### src/rtl/if_prefetch_queue_pkg.sv
// Shared RISC-V front-end definitions: word width, the canonical NOP and the
// fetch-entry payload carried from fetch into decode.
package riscv_pkg;

    localparam int unsigned XLEN = 32;

    // addi x0, x0, 0
    localparam logic [XLEN-1:0] NOP_INST = 32'h0000_0013;

    typedef struct packed {
        logic [XLEN-1:0] pc;
        logic [XLEN-1:0] inst;
    } fetch_entry_t;

endpackage

### src/rtl/if_prefetch_queue_if.sv
// Fetch/decode handshake bundle around the prefetch queue; the queue itself is
// the slave, the surrounding pipeline (fetch + decode + redirect) is the master.
interface if_prefetch_queue_if
    import riscv_pkg::*;
#(
    parameter int unsigned DEPTH = 4
);
    localparam int unsigned CW = $clog2(DEPTH) + 1;

    logic            i_fetch_valid;
    logic [XLEN-1:0] i_fetch_pc;
    logic [XLEN-1:0] i_fetch_inst;
    logic            o_fetch_ready;
    logic            o_id_valid;
    logic [XLEN-1:0] o_id_pc;
    logic [XLEN-1:0] o_id_inst;
    logic            i_id_ready;
    logic            i_flush;
    logic [CW-1:0]   o_count;

    modport master (
        output i_fetch_valid, i_fetch_pc, i_fetch_inst, i_id_ready, i_flush,
        input  o_fetch_ready, o_id_valid, o_id_pc, o_id_inst, o_count
    );

    modport slave (
        input  i_fetch_valid, i_fetch_pc, i_fetch_inst, i_id_ready, i_flush,
        output o_fetch_ready, o_id_valid, o_id_pc, o_id_inst, o_count
    );

endinterface

### src/rtl/if_prefetch_queue.sv
// Instruction prefetch queue between fetch and decode: strict FIFO, flushed on
// redirect, presenting a NOP at the head whenever it is empty.
module if_prefetch_queue
    import riscv_pkg::*;
#(
    parameter int unsigned     DEPTH    = 4,
    parameter logic [XLEN-1:0] NOP_INST = riscv_pkg::NOP_INST
) (
    input logic                i_clk,
    input logic                i_rstn,
    if_prefetch_queue_if.slave q
);

    localparam int unsigned AW = $clog2(DEPTH);
    localparam int unsigned CW = AW + 1;

    if (DEPTH < 2 || (DEPTH & (DEPTH - 1)) != 0) begin : g_bad_depth
        $error("if_prefetch_queue: DEPTH must be a power of two and >= 2");
    end

    fetch_entry_t  mem [DEPTH];
    logic [AW-1:0] wr_ptr;
    logic [AW-1:0] rd_ptr;
    logic [CW-1:0] count;

    logic          full;
    logic          empty;
    logic          push;
    logic          pop;

    // Ready/valid depend on occupancy only, so a full queue never passes through.
    assign full  = (count == CW'(DEPTH));
    assign empty = (count == '0);
    assign push  = q.i_fetch_valid & ~full  & ~q.i_flush;
    assign pop   = q.i_id_ready    & ~empty & ~q.i_flush;

    assign q.o_fetch_ready = ~full;
    assign q.o_id_valid    = ~empty;
    assign q.o_id_pc       = empty ? '0       : mem[rd_ptr].pc;
    assign q.o_id_inst     = empty ? NOP_INST : mem[rd_ptr].inst;
    assign q.o_count       = count;

    // Pointers and occupancy; a redirect flush wins over any same-cycle push/pop.
    always_ff @(posedge i_clk or negedge i_rstn) begin
        if (!i_rstn) begin
            wr_ptr <= '0;
            rd_ptr <= '0;
            count  <= '0;
        end else if (q.i_flush) begin
            wr_ptr <= '0;
            rd_ptr <= '0;
            count  <= '0;
        end else begin
            if (push) wr_ptr <= wr_ptr + AW'(1);
            if (pop)  rd_ptr <= rd_ptr + AW'(1);
            case ({push, pop})
                2'b10:   count <= count + CW'(1);
                2'b01:   count <= count - CW'(1);
                default: count <= count;
            endcase
        end
    end

    // Entry storage is only qualified by occupancy, so it carries no reset.
    always_ff @(posedge i_clk) begin
        if (push) begin
            mem[wr_ptr] <= '{pc: q.i_fetch_pc, inst: q.i_fetch_inst};
        end
    end

endmodule
### src/flat_wrapper.sv
// flat-port wrapper written by rule: the top's interface ports become plain ports
module if_prefetch_queue_flat import riscv_pkg::*;
#(
    parameter int unsigned     DEPTH    = 4,
    parameter logic [XLEN-1:0] NOP_INST = riscv_pkg::NOP_INST
)
  (i_clk, i_rstn, q_i_fetch_valid, q_i_fetch_pc, q_i_fetch_inst, q_i_id_ready, q_i_flush, q_o_fetch_ready, q_o_id_valid, q_o_id_pc, q_o_id_inst, q_o_count);
  if_prefetch_queue_if #(.DEPTH(DEPTH)) q_i ();
  input logic i_clk;
  input logic i_rstn;
  input wire logic [$bits(q_i.i_fetch_valid)-1:0] q_i_fetch_valid;
  input wire logic [$bits(q_i.i_fetch_pc)-1:0] q_i_fetch_pc;
  input wire logic [$bits(q_i.i_fetch_inst)-1:0] q_i_fetch_inst;
  input wire logic [$bits(q_i.i_id_ready)-1:0] q_i_id_ready;
  input wire logic [$bits(q_i.i_flush)-1:0] q_i_flush;
  output wire logic [$bits(q_i.o_fetch_ready)-1:0] q_o_fetch_ready;
  output wire logic [$bits(q_i.o_id_valid)-1:0] q_o_id_valid;
  output wire logic [$bits(q_i.o_id_pc)-1:0] q_o_id_pc;
  output wire logic [$bits(q_i.o_id_inst)-1:0] q_o_id_inst;
  output wire logic [$bits(q_i.o_count)-1:0] q_o_count;
  assign q_i.i_fetch_valid = q_i_fetch_valid;
  assign q_i.i_fetch_pc = q_i_fetch_pc;
  assign q_i.i_fetch_inst = q_i_fetch_inst;
  assign q_i.i_id_ready = q_i_id_ready;
  assign q_i.i_flush = q_i_flush;
  assign q_o_fetch_ready = q_i.o_fetch_ready;
  assign q_o_id_valid = q_i.o_id_valid;
  assign q_o_id_pc = q_i.o_id_pc;
  assign q_o_id_inst = q_i.o_id_inst;
  assign q_o_count = q_i.o_count;
  if_prefetch_queue #(.DEPTH(DEPTH), .NOP_INST(NOP_INST)) u_core (.i_clk(i_clk), .i_rstn(i_rstn), .q(q_i));
endmodule
### config.mk
export PLATFORM = ihp-sg13g2
export DESIGN_NAME = if_prefetch_queue_flat
export DESIGN_NICKNAME = d
export VERILOG_FILES = /design/src/rtl/if_prefetch_queue_pkg.sv /design/src/rtl/if_prefetch_queue_if.sv /design/src/rtl/if_prefetch_queue.sv /design/src/flat_wrapper.sv
export SDC_FILE = /design/constraint.sdc
export NUM_CORES = 1
export LEC_CHECK = 0
export BUFFER_PORTS_ARGS = -buffer_cell sg13g2_buf_2
export CAP_MARGIN = 30
export CORE_MARGIN = 20
export CORE_UTILIZATION = 25
export DETAILED_ROUTE_END_ITERATION = 10
export GPL_ROUTABILITY_DRIVEN = 0
export SYNTH_ARGS = -nofsm -noshare
export SYNTH_HDL_FRONTEND = slang
export SYNTH_SLANG_ARGS = --single-unit
### constraint.sdc
create_clock -name i_clk -period 1.3 [get_ports i_clk]
set_input_delay 0.065 -clock i_clk [delete_from_list [all_inputs] [get_ports i_clk]]
set_output_delay 0.065 -clock i_clk [all_outputs]
set_load 0.02 [all_outputs]
# Word level (Yosys, flattened, before mapping)
# Memory sizes are Yosys's and may differ from the RTL's.
# Index checks and enable logic that the tools add are counted.
# totals
ramBits,256
elab_cells,32
n_memories,1
ff_bits,7
# mem_list
name,depth,word_bits,rd,rd_clocked_by_memory_dff,wr,line_no,source
u_core.mem,4,64,1,0,1,if_prefetch_queue.sv:21,fetch_entry_t mem [DEPTH];
# classes
bitwise_logic,7
n_eq_ne,3
n_mux,10
reduce_logical,4
add_sub_neg,4
# op_table
operator,n
32-bit two-way mux,2
2-bit two-way mux,4
3-bit case mux with 2 select lines,1
2-bit by 1-bit adder with 2-bit output (second input constant),2
1-bit AND,4
2-bit nonzero test,2
3-bit by 1-bit adder with 3-bit output (second input constant),1
3-bit == test (second input constant),1
3-bit logical NOT,1
3-bit two-way mux,1
1-bit inverter,3
3-bit nonzero test,1
3-bit by 1-bit subtractor with 3-bit output (second input constant),1
2-bit by 1-bit == test with 1-bit output (second input constant),1
2-bit == test (second input constant),1
1-bit two-way mux,2

# Logic depth before layout (Yosys ltp)
# Gate-level depths: netlist of run 1.
# depth
word_depth,7
mapped_depth,8
depth_no_buf,5

# Worst setup path after synthesis of run 1
# OpenSTA, ideal clock, no wires.
# synth_timing
path_type,reg-to-reg
start,register u_core.count[0] (netlist: u_core.q.o_count[0])
end,memory u_core.mem[3][10] (netlist name)
required_ps,1182
setup_slack_ps,123
synth_period_minus_slack_ps,1177
t_arrival_ps,1059
n_path_buf,3
path_stages_with_launch,8
path_cell_list,dfrbpq_1 buf_16 nor2_2 a21oi_2 nand4_1 buf_8 buf_16 mux2_1
# synth_between
elab_chain_cells,6
# synth_lines
item,line_no,source
start: declaration,if_prefetch_queue.sv:24,logic [CW-1:0] count;
start signal: assignment,if_prefetch_queue.sv:57,2'b10: count <= count + CW'(1);
start signal: assignment,if_prefetch_queue.sv:58,2'b01: count <= count - CW'(1);
start signal: assignment,if_prefetch_queue.sv:59,default: count <= count;
3-bit == test,if_prefetch_queue.sv:32,assign full = (count == CW'(DEPTH));
1-bit inverter,if_prefetch_queue.sv:34,assign push = q.i_fetch_valid & ~full & ~q.i_flush;
1-bit AND (2 in series),if_prefetch_queue.sv:34,
1-bit two-way mux,if_prefetch_queue.sv:66,if (push) begin
1-bit two-way mux (implied by the code),if_prefetch_queue.sv:67,"mem[wr_ptr] <= '{pc: q.i_fetch_pc, inst: q.i_fetch_inst};"
end: declaration,if_prefetch_queue.sv:21,
# No other way between the ends.

# Final worst setup path of run 1
# layout_timing
start,register u_core.count[1] (netlist: u_core.q.o_count[1])
end,output port q_o_id_pc[22]
# layout_between
elab_chain_cells,2
# layout_lines
item,line_no,source
3-bit logical NOT,if_prefetch_queue.sv:33,assign empty = (count == '0);
32-bit two-way mux,if_prefetch_queue.sv:39,assign q.o_id_pc = empty ? '0 : mem[rd_ptr].pc;
end: declaration,flat_wrapper.sv:18,output wire logic [$bits(q_i.o_id_pc)-1:0] q_o_id_pc;
# No other way between the ends.

==> results.md, run 1 <==
- Fraction of layout cells with a size suffix above 1: 0.214
- Largest net degree at the start of global routing: 9
- Static leakage: 3820 nW
- Clock-pin transition on the worst setup and hold timing paths: ~0.030 ns
- H-tree level count: 3
- Post-DP HPWL: around 32000 um
- Syn. warnings: 1
- Int Pwr: 22.1 mW
- Seq pwr share: 0.549
- Power Density: 909 nW/um^2
- Period utilization: 0.960
- Setup slack, reg-to-reg: 0.09 ns
- Fillcell total: 5324
- Max Buffers Root-to-Sink: 3
- Grt ovf: 0
- Worst Path Max Fanout: 7
- Max-fanout violation count: 0
- DR WL/cell: between 30 and 40 um
- Most Crowded Layer GR: Metal2
- Row count: 77
- Final setup vio count: 0
- Port-buffer cells: about 140
- Metal3 WL: 19300 um
- Seq cells post-synth: 263
- CP Capture Type: output port
- Register area share after synthesis: 0.583
- Metal4 Usage GRT: 0.000485
- Setup CP Type: register to output port
- Final worst path period need: around 1.2 ns
- Worst hold path type: input port to async pin
- Antenna viol nets, final: 0
- Switch Pwr: 4.72 mW
- Final Hold Viols: 0
- Sw Share: 0.176
- Mapped Avg Cell Area: 29.3 sq um
- Routed length on Metal4: approximately 170 um
- Critical Path RT: 1.24 ns
- Place WS: -0.0207 ns
- Clock sink count: 263
- First-pass GRT wire length: 63500 um
- Tap Count: 0
- Final Util: 0.341
- Mapped Area: 22100 sq um
- Inst Count DP: 1188
- Fmax: 801 MHz
- GR Metal3 Demand/Resource: 0.0832
- GR Layer Usage Metal2: 0.116
- GRT Overall Usage: 0.0492
- Actual slew at the worst max-slew pin: 0.224 ns
- DRC: 0
- Pre-antenna DRT Iters: 4
- Number of global-route vias before repair: 8251
- WL Metal2: 23000 um
- RSZ-0062 raised after global routing: true
- DIE AREA: approximately 110000 sq um
- Maximum vdd drop: between 10000 and 15000 uV
- Max Clock Skew: 0.00709 ns
- Starting Density: 0.256
- Fin area: just under 30000 sq um
- Clock power frac: 0.302
- Initial antenna violation count: 0
- Placed cell area: approximately 25000 sq um
- Drt initial violations: 237
- Comb pwr share: 0.149
- Non-Filler Instances: 1313
- Post-Synthesis Cells: ~750
- Startpoint types: register
- Vias post-DR: 7096
- Final hold slack: 0.0506 ns
- CTS tree: done
- Chip Width: 337 um
- Die H: ~340 um
- Final max-slew violation count: 0
- Vias/cell: between 5 and 6
- Clk Latency, worst-skew pair: 0.27 ns
- Status: complete, no violations
- Final wirelength: 42500 um
- CTS Buf Count: 42
- Synth cell types: 28
- Final WS setup: 0.0522 ns
- Core ar.: around 86000 sq um
- Post-Route Setup TNS: 0 ns
- Slew HR: 0.911
- Fin nets: around 1.4k
- Antenna Cells: 0
- Area growth, synth to finish: 33.3%
- Clock root cell: buf_16
- Total of max-cap violations: 0
- Final Power: roughly 27 mW
- I/O pin count: 138
- Worst path arrival time: 1.18 ns
[Yosys cell counts]
cell type,number,area share
o21ai_1,4,0.0016
and2_1,64,0.026
a21oi_1,3,0.0012
nand2_1,4,0.0013
xnor2_1,2,0.0013
tiehi,1,0.00033
buf_1,16,0.0053
buf_4,8,0.0053
mux4_1,64,0.11
nand3_1,6,0.0025
inv_2,2,0.00066
nand4_1,1,0.00049
xor2_1,2,0.0013
a21o_1,1,0.00057
nor3_2,1,0.00074
buf_8,20,0.021
or3_1,2,0.0011
inv_1,4,0.00099
a21oi_2,1,0.00066
nor3_1,3,0.0012
buf_16,7,0.014
nor2_1,7,0.0023
nor2_2,1,0.00049
a221oi_1,2,0.0013
dfrbpq_1,263,0.58
mux2_1,256,0.21
buf_2,6,0.0025
or2_1,3,0.0012
[critical path: stages (launching register included)]
cell,delay (ns)
dfrbpq_2,0.19
buf_8,0.08
nor3_2,0.15
inv_4,0.11
buf_16,0.11
buf_1,0.08
and2_2,0.10
buf_8,0.08
[path summary, 6_finish.rpt]
path | from | end | cells after the start
worst max register to register | u_core.q.o_count[0] | u_core.mem[1][13] | 6
worst min-delay path | i_rstn | u_core.q.o_count[2] | 1
worst min register to register | u_core.mem[1][57] | u_core.mem[1][57] | 1
min in group i_clk | q_i_fetch_valid | u_core.q.o_count[1] | 3
worst max-delay path | u_core.q.o_count[1] | q_o_id_pc[22] | 7
max in group asynchronous | i_rstn | u_core.wr_ptr[1] | 1
[power groups by stage]
stage               Combinational (mW)  Clock, mW  Sequential, mW
finish                            4.00       8.08            14.7
global placement                  3.41          0            14.8
global route                      4.34       8.54            14.9
detailed placement                3.46          0            14.8
floorplan                         2.64          0            14.5
CTS                               3.83       8.22            14.7
[placed cells by master (no fill, tap or decap), types with 5 or more instances in the layout]
cell	netlist	final
dfrbpq_1	263	261
mux2_1	256	256
tiehi	1	256
buf_2	6	131
dlygate4sd3_1	0	66
mux4_1	64	64
buf_16	7	55
buf_8	20	54
and2_1	64	45
buf_1	16	39
and2_2	0	19
buf_4	8	15
nor2_1	7	7
nand3_1	6	6
inv_1	4	5
[per-layer routing]
layer   vias up  part of all wire
Metal1     3903                 -
Metal2     3167              0.54
Metal3       26              0.46
Metal4        0            0.0039
Metal5        -                 0
[timing repair]
action / 4_1_cts / 5_1_grt
endpoints found under the hold margin: 253 / 0
gates resized for setup: 68 / 56
hold buffers: 66 / 0
setup buffers: 10 / 3
endpoints found under the setup margin: 84 / 168
pin swaps: 5 / 6
[logic make-up after synthesis]
logic type / share of synthesized area
buf+inv: 0.0503
compound gates: 0.00542
simple gates: 0.0377
flops: 0.583
xor+xnor: 0.00263
other cells: 0.000328
mux: 0.321
[flip-flops by register name, summed over array words and instances, names as in the netlist]
name and cells:
u_core.mem 256, u_core.q.o_count 3, u_core.rd_ptr 2, u_core.wr_ptr 2
[area by class of cell]
type	instances	area (sq um)	share of cell area
clock inverters	1	5.44	0.000185
flip-flops and latches	263	12900	0.438
clock buffers	49	2220	0.0755
repair buffers	311	4310	0.146
inverters	6	39.9	0.00136
multi-input cells	427	8130	0.276
tie cells	256	1860	0.0631
No activity file was read; power rests on OpenSTA's default activity.
==> run 2, diff against run 1 <==
--- a/config.mk
+++ b/config.mk
@@ -5,12 +5,13 @@
 export SDC_FILE = /design/constraint.sdc
 export NUM_CORES = 1
 export LEC_CHECK = 0
-export BUFFER_PORTS_ARGS = -buffer_cell sg13g2_buf_2
+export BUFFER_PORTS_ARGS = -buffer_cell sg13g2_buf_1
 export CAP_MARGIN = 30
 export CORE_MARGIN = 20
 export CORE_UTILIZATION = 25
 export DETAILED_ROUTE_END_ITERATION = 10
 export GPL_ROUTABILITY_DRIVEN = 0
+export PLACE_DENSITY = 0.46
 export SYNTH_ARGS = -nofsm -noshare
 export SYNTH_HDL_FRONTEND = slang
 export SYNTH_SLANG_ARGS = --single-unit
==> run 2 against run 1 <==
Net effect:
- count of clock-buffer cells in the layout unchanged
- flip-flop and latch count unchanged
- power decreased by 0.38%
- sequential power is essentially flat
- critical path depth down 2
- cell area fell by 1.4%
- critical path type unchanged
- largest power group unchanged
==> results.md, run 2 (synthesis gave the netlist of run 1 again) <==
- Maximum vdd drop: 13300 uV (about the same)
- Total of max-cap violations: 0 (unchanged)
- Grt ovf: 0 (unchanged)
- Fin area: 29000 sq um (-1.4%)
- Power Density: 919 nW/um^2 (+1.1%)
- CTS Buf Count: 42 (unchanged)
- CP Capture Type: output port
- Chip Width: 337 um (unchanged)
- Fraction of layout cells with a size suffix above 1: 0.158 (-0.0556)
- Post-Route Setup TNS: 0 ns (unchanged)
- Clock sink count: 263 (unchanged)
- Critical Path RT: 1.24 ns (about the same)
- Max FFs per register: 256 (unchanged)
- Max-fanout violation count: 0 (unchanged)
- Number of global-route vias before repair: 8100 (-1.8%)
- Max Clock Skew: 0.00544 ns (-0.00165 ns)
- Critical Path Slowest Stage Cell: mux4_1
- Final Power: 26.7 mW (-0.38%)
- Area growth, synth to finish: 31.4%
- Final setup vio count: 0 (unchanged)
- Worst path arrival time: 1.18 ns (about the same)
- Worst Path Max Fanout: 8 (+1)
- Commonest non-fill, non-tap cell in the layout: dfrbpq_1
- Final Hold Viols: 0 (unchanged)
- DR WL/cell: 32.5 um (+0.40%)
- Fillcell total: 5427 (+1.9%)
- Most frequent cells in the layout: 261 x dfrbpq_1, 256 x mux2_1, 256 x tiehi
- Place WS: -0.00706 ns (+0.0136 ns)
- Antenna Cells: 0 (unchanged)
- DRC: 0 (unchanged)
- DIE AREA: 114000 sq um (unchanged)
- Pre-antenna DRT Iters: 4 (unchanged)
- Actual slew at the worst max-slew pin: 0.286 ns (+0.0627 ns)
- Final WS setup: 0.0502 ns (-0.00201 ns)
- Core ar.: 86500 sq um (unchanged)
- Starting Density: 0.256 (unchanged)
- Final Util: 0.336 (-0.00483)
- Slew HR: 0.886 (-0.0250)
- Static leakage: 3810 nW (-0.17%)
- RSZ-0062 raised after global routing: true
- Final worst path period need: 1.25 ns (+0.00201 ns)
- Row count: 77 (unchanged)
- Fin nets: 1357 (-1.4%)
- CP Cell Sequence: buf_8, buf_16, mux4_1, and2_1, buf_2
- Inst Count DP: 1184 (-0.34%)
- Worst hold path type: input port to register
- Tap Count: 0 (unchanged)
- Largest net degree at the start of global routing: 9 (unchanged)
- Startpoint types: register
- Antenna viol nets, final: 0 (unchanged)
- Final hold slack: 0.0460 ns (-0.00457 ns)
- Placed cell area: 25000 sq um (-0.61%)
- Final wirelength: 42000 um (-1.1%)
- Clk Latency, worst-skew pair: 0.27 ns (about the same)
- Period utilization: 0.961 (+0.00154)
- Fmax: 800 MHz (-0.16%)
- Post-DP HPWL: 31500 um (-0.52%)
- Top reg by flops: u_core.mem
- First-pass GRT wire length: 62700 um (-1.2%)
- Max Buffers Root-to-Sink: 3 (unchanged)
- Final max-slew violation count: 0 (unchanged)
- CTS tree: done
- Vias post-DR: 6933 (-2.3%)
- Status: complete, no violations
- Setup CP Type: register to output port
- Die H: 337 um (unchanged)
- Vias/cell: 5.36 (-0.86%)
- Initial antenna violation count: 0 (unchanged)
- GRT Overall Usage: 0.0490 (-0.000216)
- Port-buffer cells: 137 (unchanged)
- Drt initial violations: 167 (-30%)
- Clock-pin transition on the worst setup and hold timing paths: 0.02 ns (about the same)
- H-tree level count: 3 (unchanged)
- Non-Filler Instances: 1294 (-1.4%)
- CP max stage delay: 0.26 ns (+0.07 ns)
- I/O pin count: 138 (unchanged)
- Clock root cell: buf_16
[run 2: final cells by class]
| type | count | area, sq um | area share |
|---|---|---|---|
| clock buffer | 49 | 2220 | 0.0765 |
| multi-input combinational | 427 | 8100 | 0.279 |
| tie | 256 | 1860 | 0.0640 |
| timing repair buffer | 292 | 3920 | 0.135 |
| clock inverter | 1 | 5.44 | 0.000187 |
| sequential | 263 | 12900 | 0.444 |
| inverter | 6 | 39.9 | 0.00137 |
[run 2: routing by layer]
metal   wire, um  vias to the layer above  track usage
Metal1         -                     3861            -
Metal2     21500                     3056        0.110
Metal3     20500                       16       0.0880
Metal4        76                        0            0
Metal5         0                        -            0
[run 2: timing repair]
| item | CTS | global route |
|---|---|---|
| pin swaps | 8 | 12 |
| gates resized for setup | 91 | 64 |
| endpoints found under the hold margin | 138 | 7 |
| setup buffers | 7 | 4 |
| setup endpoints to repair | 83 | 122 |
| hold buffers | 47 | 2 |
[run 2: where the power goes]
part / total (mW) / internal [mW] / switching (mW)
registers: 14.7 / 13.9 / 0.736
clock network: 8.15 / 5.48 / 2.67
logic: 3.85 / 2.53 / 1.32
[run 2: final timing paths]
check                                    start             endpoint  slack [ns]  cells past startpoint
max in group asynchronous               i_rstn     u_core.wr_ptr[1]        1.12                      1
setup reg to reg           u_core.q.o_count[0]    u_core.mem[3][46]        0.08                      7
hold reg to reg              u_core.mem[3][40]    u_core.mem[3][40]        0.31                      1
setup / recovery              u_core.rd_ptr[0]        q_o_id_pc[18]        0.05                      5
hold / removal                 q_i_fetch_pc[0]    u_core.mem[0][32]        0.05                      2
min in group asynchronous               i_rstn  u_core.q.o_count[1]        0.16                      1
[run 2: worst max-delay path, delay by kind of cell, from the launching register on]
family,cells,cell delay [ns]
buffers and inverters,3,0.31
multiplexers,1,0.26
flip-flops,1,0.25
AND/OR/NAND/NOR,1,0.09
==> run 3, diff against run 2 <==
--- a/config.mk
+++ b/config.mk
@@ -5,13 +5,14 @@
 export SDC_FILE = /design/constraint.sdc
 export NUM_CORES = 1
 export LEC_CHECK = 0
+export ABC_AREA = 1
 export BUFFER_PORTS_ARGS = -buffer_cell sg13g2_buf_1
 export CAP_MARGIN = 30
 export CORE_MARGIN = 20
-export CORE_UTILIZATION = 25
+export CORE_UTILIZATION = 54
 export DETAILED_ROUTE_END_ITERATION = 10
 export GPL_ROUTABILITY_DRIVEN = 0
-export PLACE_DENSITY = 0.46
+export PLACE_DENSITY = 0.81
 export SYNTH_ARGS = -nofsm -noshare
 export SYNTH_HDL_FRONTEND = slang
 export SYNTH_SLANG_ARGS = --single-unit
==> run 3 against run 2 <==
Net effect:
- the run now ends with negative setup slack unresolved
- critical path type unchanged
- combinational power rose by 130%
- sequential power grew 8%
- sequential share of layout area fell by 2.4 points
- power grew 20%
==> results.md, run 3 <==
- Actual slew at the worst max-slew pin: 0.216 ns (-0.0703 ns)
- Slew HR: 0.914 (+0.0280)
- Setup CP Type: register to output port
- Top cell type's share of synthesized area: 0.546 (-0.0372)
- Fillcell total: 1873 (-65%)
- Row count: 54 (-30%)
- Syn. warnings: 1 (unchanged)
- Pre-antenna DRT Iters: 4 (unchanged)
- R2r endpoint: u_core.mem[3][50]
- Maximum vdd drop: 26600 uV (+100%)
- CP Cell Sequence: inv_8, buf_16, buf_16, buf_8, nand2b_1, nand3_1, a21oi_1, buf_2
- Uppermost layer routed: Metal5
- Tap Count: 0 (unchanged)
- Grt ovf: 0 (unchanged)
- Commonest non-fill, non-tap cell in the layout: o21ai_1
- RR Startpoint: u_core.q.o_count[1]
- Drt initial violations: 579 (+250%)
- Power Density: 1040 nW/um^2 (+13%)
- Startpoint types: register
- Register area share after synthesis: 0.546 (-0.0372)
- HP Start: q_i_fetch_pc[5]
- Clock-pin transition on the worst setup and hold timing paths: 0.03 ns (about the same)
- Clock sink count: 263 (unchanged)
- Worst Path Max Fanout: 8 (unchanged)
- Largest family of logic cells by synthesized area: compound AO/OA/AOI/OAI gates
- Top-count cell post-synth: o21ai_1
- Hold Path Depth: 3 (+1)
- Area growth, synth to finish: 30.2%
- Core ar.: 42600 sq um (-51%)
- RSZ-0062 raised after global routing: true
- Commonest cells in the netlist: 327 x o21ai_1, 265 x nand2_1, 263 x dfrbpq_1
- Final wirelength: 48100 um (+14%)
- Largest net degree at the start of global routing: 9 (unchanged)
- Period utilization: 1.04 (+0.0772)
- Setup slack, reg-to-reg: 0.04 ns (-0.04 ns)
- CP Capture Type: output port
- DR WL/cell: 23.7 um (-27%)
- Antenna viol nets, final: 0 (unchanged)
- Starting Density: 0.554 (+0.298)
- Clock root cell: buf_8
- I/O pin count: 138 (unchanged)
- Max Buffers Root-to-Sink: 3 (unchanged)
- Final setup vio count: 6 (+6)
- WL Metal2: 26600 um (+24%)
- Clk Latency, worst-skew pair: 0.30 ns (+0.03 ns)
- Xor and xnor area share after synthesis: 0.000615 (-0.00201)
- Post-Synthesis Cells: 1442 (+91%)
- Area contributors post-synth: dfrbpq_1 55%, o21ai_1 13%, nand2_1 8.1%, a21oi_1 5.1%, buf_16 5.0%
- DRC: 0 (unchanged)
- Seq cells post-synth: 263 (unchanged)
- First-pass GRT wire length: 71500 um (+14%)
- Critical Path RT: 1.24 ns (about the same)
- Failing checks: negative setup slack
- GRT Overall Usage: 0.0961 (+0.0471)
- Vias post-DR: 11.2k (+61%)
- Final max-slew violation count: 0 (unchanged)
- Synth cell types: 25 (-11%)
- CTS Buf Count: 42 (unchanged)
- Post-DP HPWL: 34000 um (+8.1%)
- Final worst path period need: 1.35 ns (+0.100 ns)
- Worst Reg-to-Reg Cells: 9 (+2)
- Initial antenna violation count: 0 (unchanged)
- Antenna Cells: 0 (unchanged)
- Max FFs per register: 256 (unchanged)
- Most frequent CP cell: buf_16
- Fin nets: 2091 (+54%)
- Place WS: 0.0201 ns (+0.0271 ns)
- Leading area contributor after synthesis: dfrbpq_1
- Worst Hold End: u_core.mem[3][37]
- Fmax: 741 MHz (-7.4%)
- Most frequent cells in the layout: 327 x o21ai_1, 262 x nand2_1, 258 x dfrbpq_1
- Vias/cell: 5.51 (+2.9%)
- DIE AREA: 62000 sq um (-45%)
- CTS tree: done
- Final Hold Viols: 0 (unchanged)
- Fraction of layout cells with a size suffix above 1: 0.151 (-0.00754)
- Simple-Gate Fraction of Synth Area: 0.160 (+0.122)
- Static leakage: 994 nW (-74%)
- Ys flop type: dfrbpq_1
- Port-buffer cells: 137 (unchanged)
- Die H: 249 um (-26%)
- Routed length on Metal4: 1930 um (+2400%)
- Final Power: 32.0 mW (+20%)
- Critical Path Slowest Stage Cell: dfrbpq_2
- Mux share of post-synthesis cell area: 0 (-0.321)
- Chip Width: 249 um (-26%)
- Number of global-route vias before repair: 11.1k (+37%)
- Worst path arrival time: 1.29 ns (+0.11 ns)
- Total of max-cap violations: 0 (unchanged)
- Final WS setup: -0.0501 ns (-0.100 ns)
- Post-synthesis compound-gate area fraction: 0.180 (+0.174)
- Mapped Avg Cell Area: 16.4 sq um (-44%)
- H-tree level count: 3 (unchanged)
- CP max stage delay: 0.26 ns (about the same)
- Metal3 WL: 19500 um (-4.5%)
- Worst hold path type: input port to register
- Max Clock Skew: 0.00618 ns (+0.000737 ns)
- Top reg by flops: u_core.mem
- Status: finished, violations left
- Mapped Area: 23600 sq um (+6.8%)
- Max-fanout violation count: 0 (unchanged)
[run 3: changes by cell type in the layout (fill, tap and decap cells not counted), sizes merged, moves of 59 or more]
cell / before / now
a21oi: 4 / 134
and2: 64 / 0
buf: 292 / 402
inv: 7 / 138
mux2: 256 / 0
mux4: 64 / 0
nand2: 4 / 268
nand2b: 0 / 123
nand3: 6 / 65
o21ai: 4 / 327
[run 3: metrics by stage]
stage               instances  hold slack [ns]   util  setup TNS, ns  instance area [sq um]
floorplan                1697            0.124      -              0                  25500
global placement         1918            0.274  0.613              0                  26100
detailed placement       1919            0.273  0.613              0                  26100
CTS                      2016         0.000242  0.686        -0.0763                  29300
global route             2028          0.00352  0.721          -3.93                  30700
finish                   2028           0.0145  0.721         -0.168                  30700
[run 3: power breakdown]
group          switching, mW  internal (mW)
logic                   4.54           4.15
registers               1.02           14.9
clock network           2.44           4.96
total                   7.99           24.0
[run 3: how the worst max path moves through the flow]
stage | from | to | depth (start not counted)
floorplan | u_core.q.o_count[0] | u_core.mem[0][0] | 8
global placement | u_core.q.o_count[1] | u_core.mem[0][60] | 8
detailed placement | u_core.q.o_count[1] | u_core.mem[0][56] | 9
CTS | u_core.q.o_count[1] | u_core.q.o_count[2] | 14
global route | u_core.rd_ptr[0] | q_o_id_inst[2] | 8
finish | u_core.rd_ptr[0] | q_o_id_inst[2] | 8
[run 3: cell type report]
cell class | instances | area, sq um | area share
multi-input combinational | 932 | 8290 | 0.270
clock inverter | 1 | 5.44 | 0.000177
inverter | 137 | 764 | 0.0249
sequential | 263 | 12900 | 0.420
clock buffer | 49 | 2030 | 0.0660
timing repair buffer | 390 | 4880 | 0.159
tie | 256 | 1860 | 0.0605
[run 3: cell families after synthesis]
family,Yosys count
AOI/OAI and AO/OA,465
xor gates and xnor gates,1
and+or+nand+nor,466
other,1
buffers and inverters,246
DFF,263
[run 3: critical path, delay by kind of cell (launching register included)]
| family | cells | cell delay, ns |
|---|---|---|
| compound gates | 1 | 0.12 |
| buf+inv | 5 | 0.45 |
| flops | 1 | 0.26 |
| simple gates | 2 | 0.17 |
[run 3: what timing repair did]
| action | in CTS | in global routing |
|---|---|---|
| pin swaps | 9 | 48 |
| gates resized for setup | 123 | 195 |
| setup buffers | 10 | 16 |
| hold buffers | 37 | 0 |
| setup endpoints to repair | 64 | 145 |
| endpoints found under the hold margin | 103 | 0 |
[run 3: metal layers]
metal	up-vias	global-route usage
Metal1	5837	-
Metal5	-	0
Metal4	4	0.00438
Metal2	5058	0.243
Metal3	280	0.148
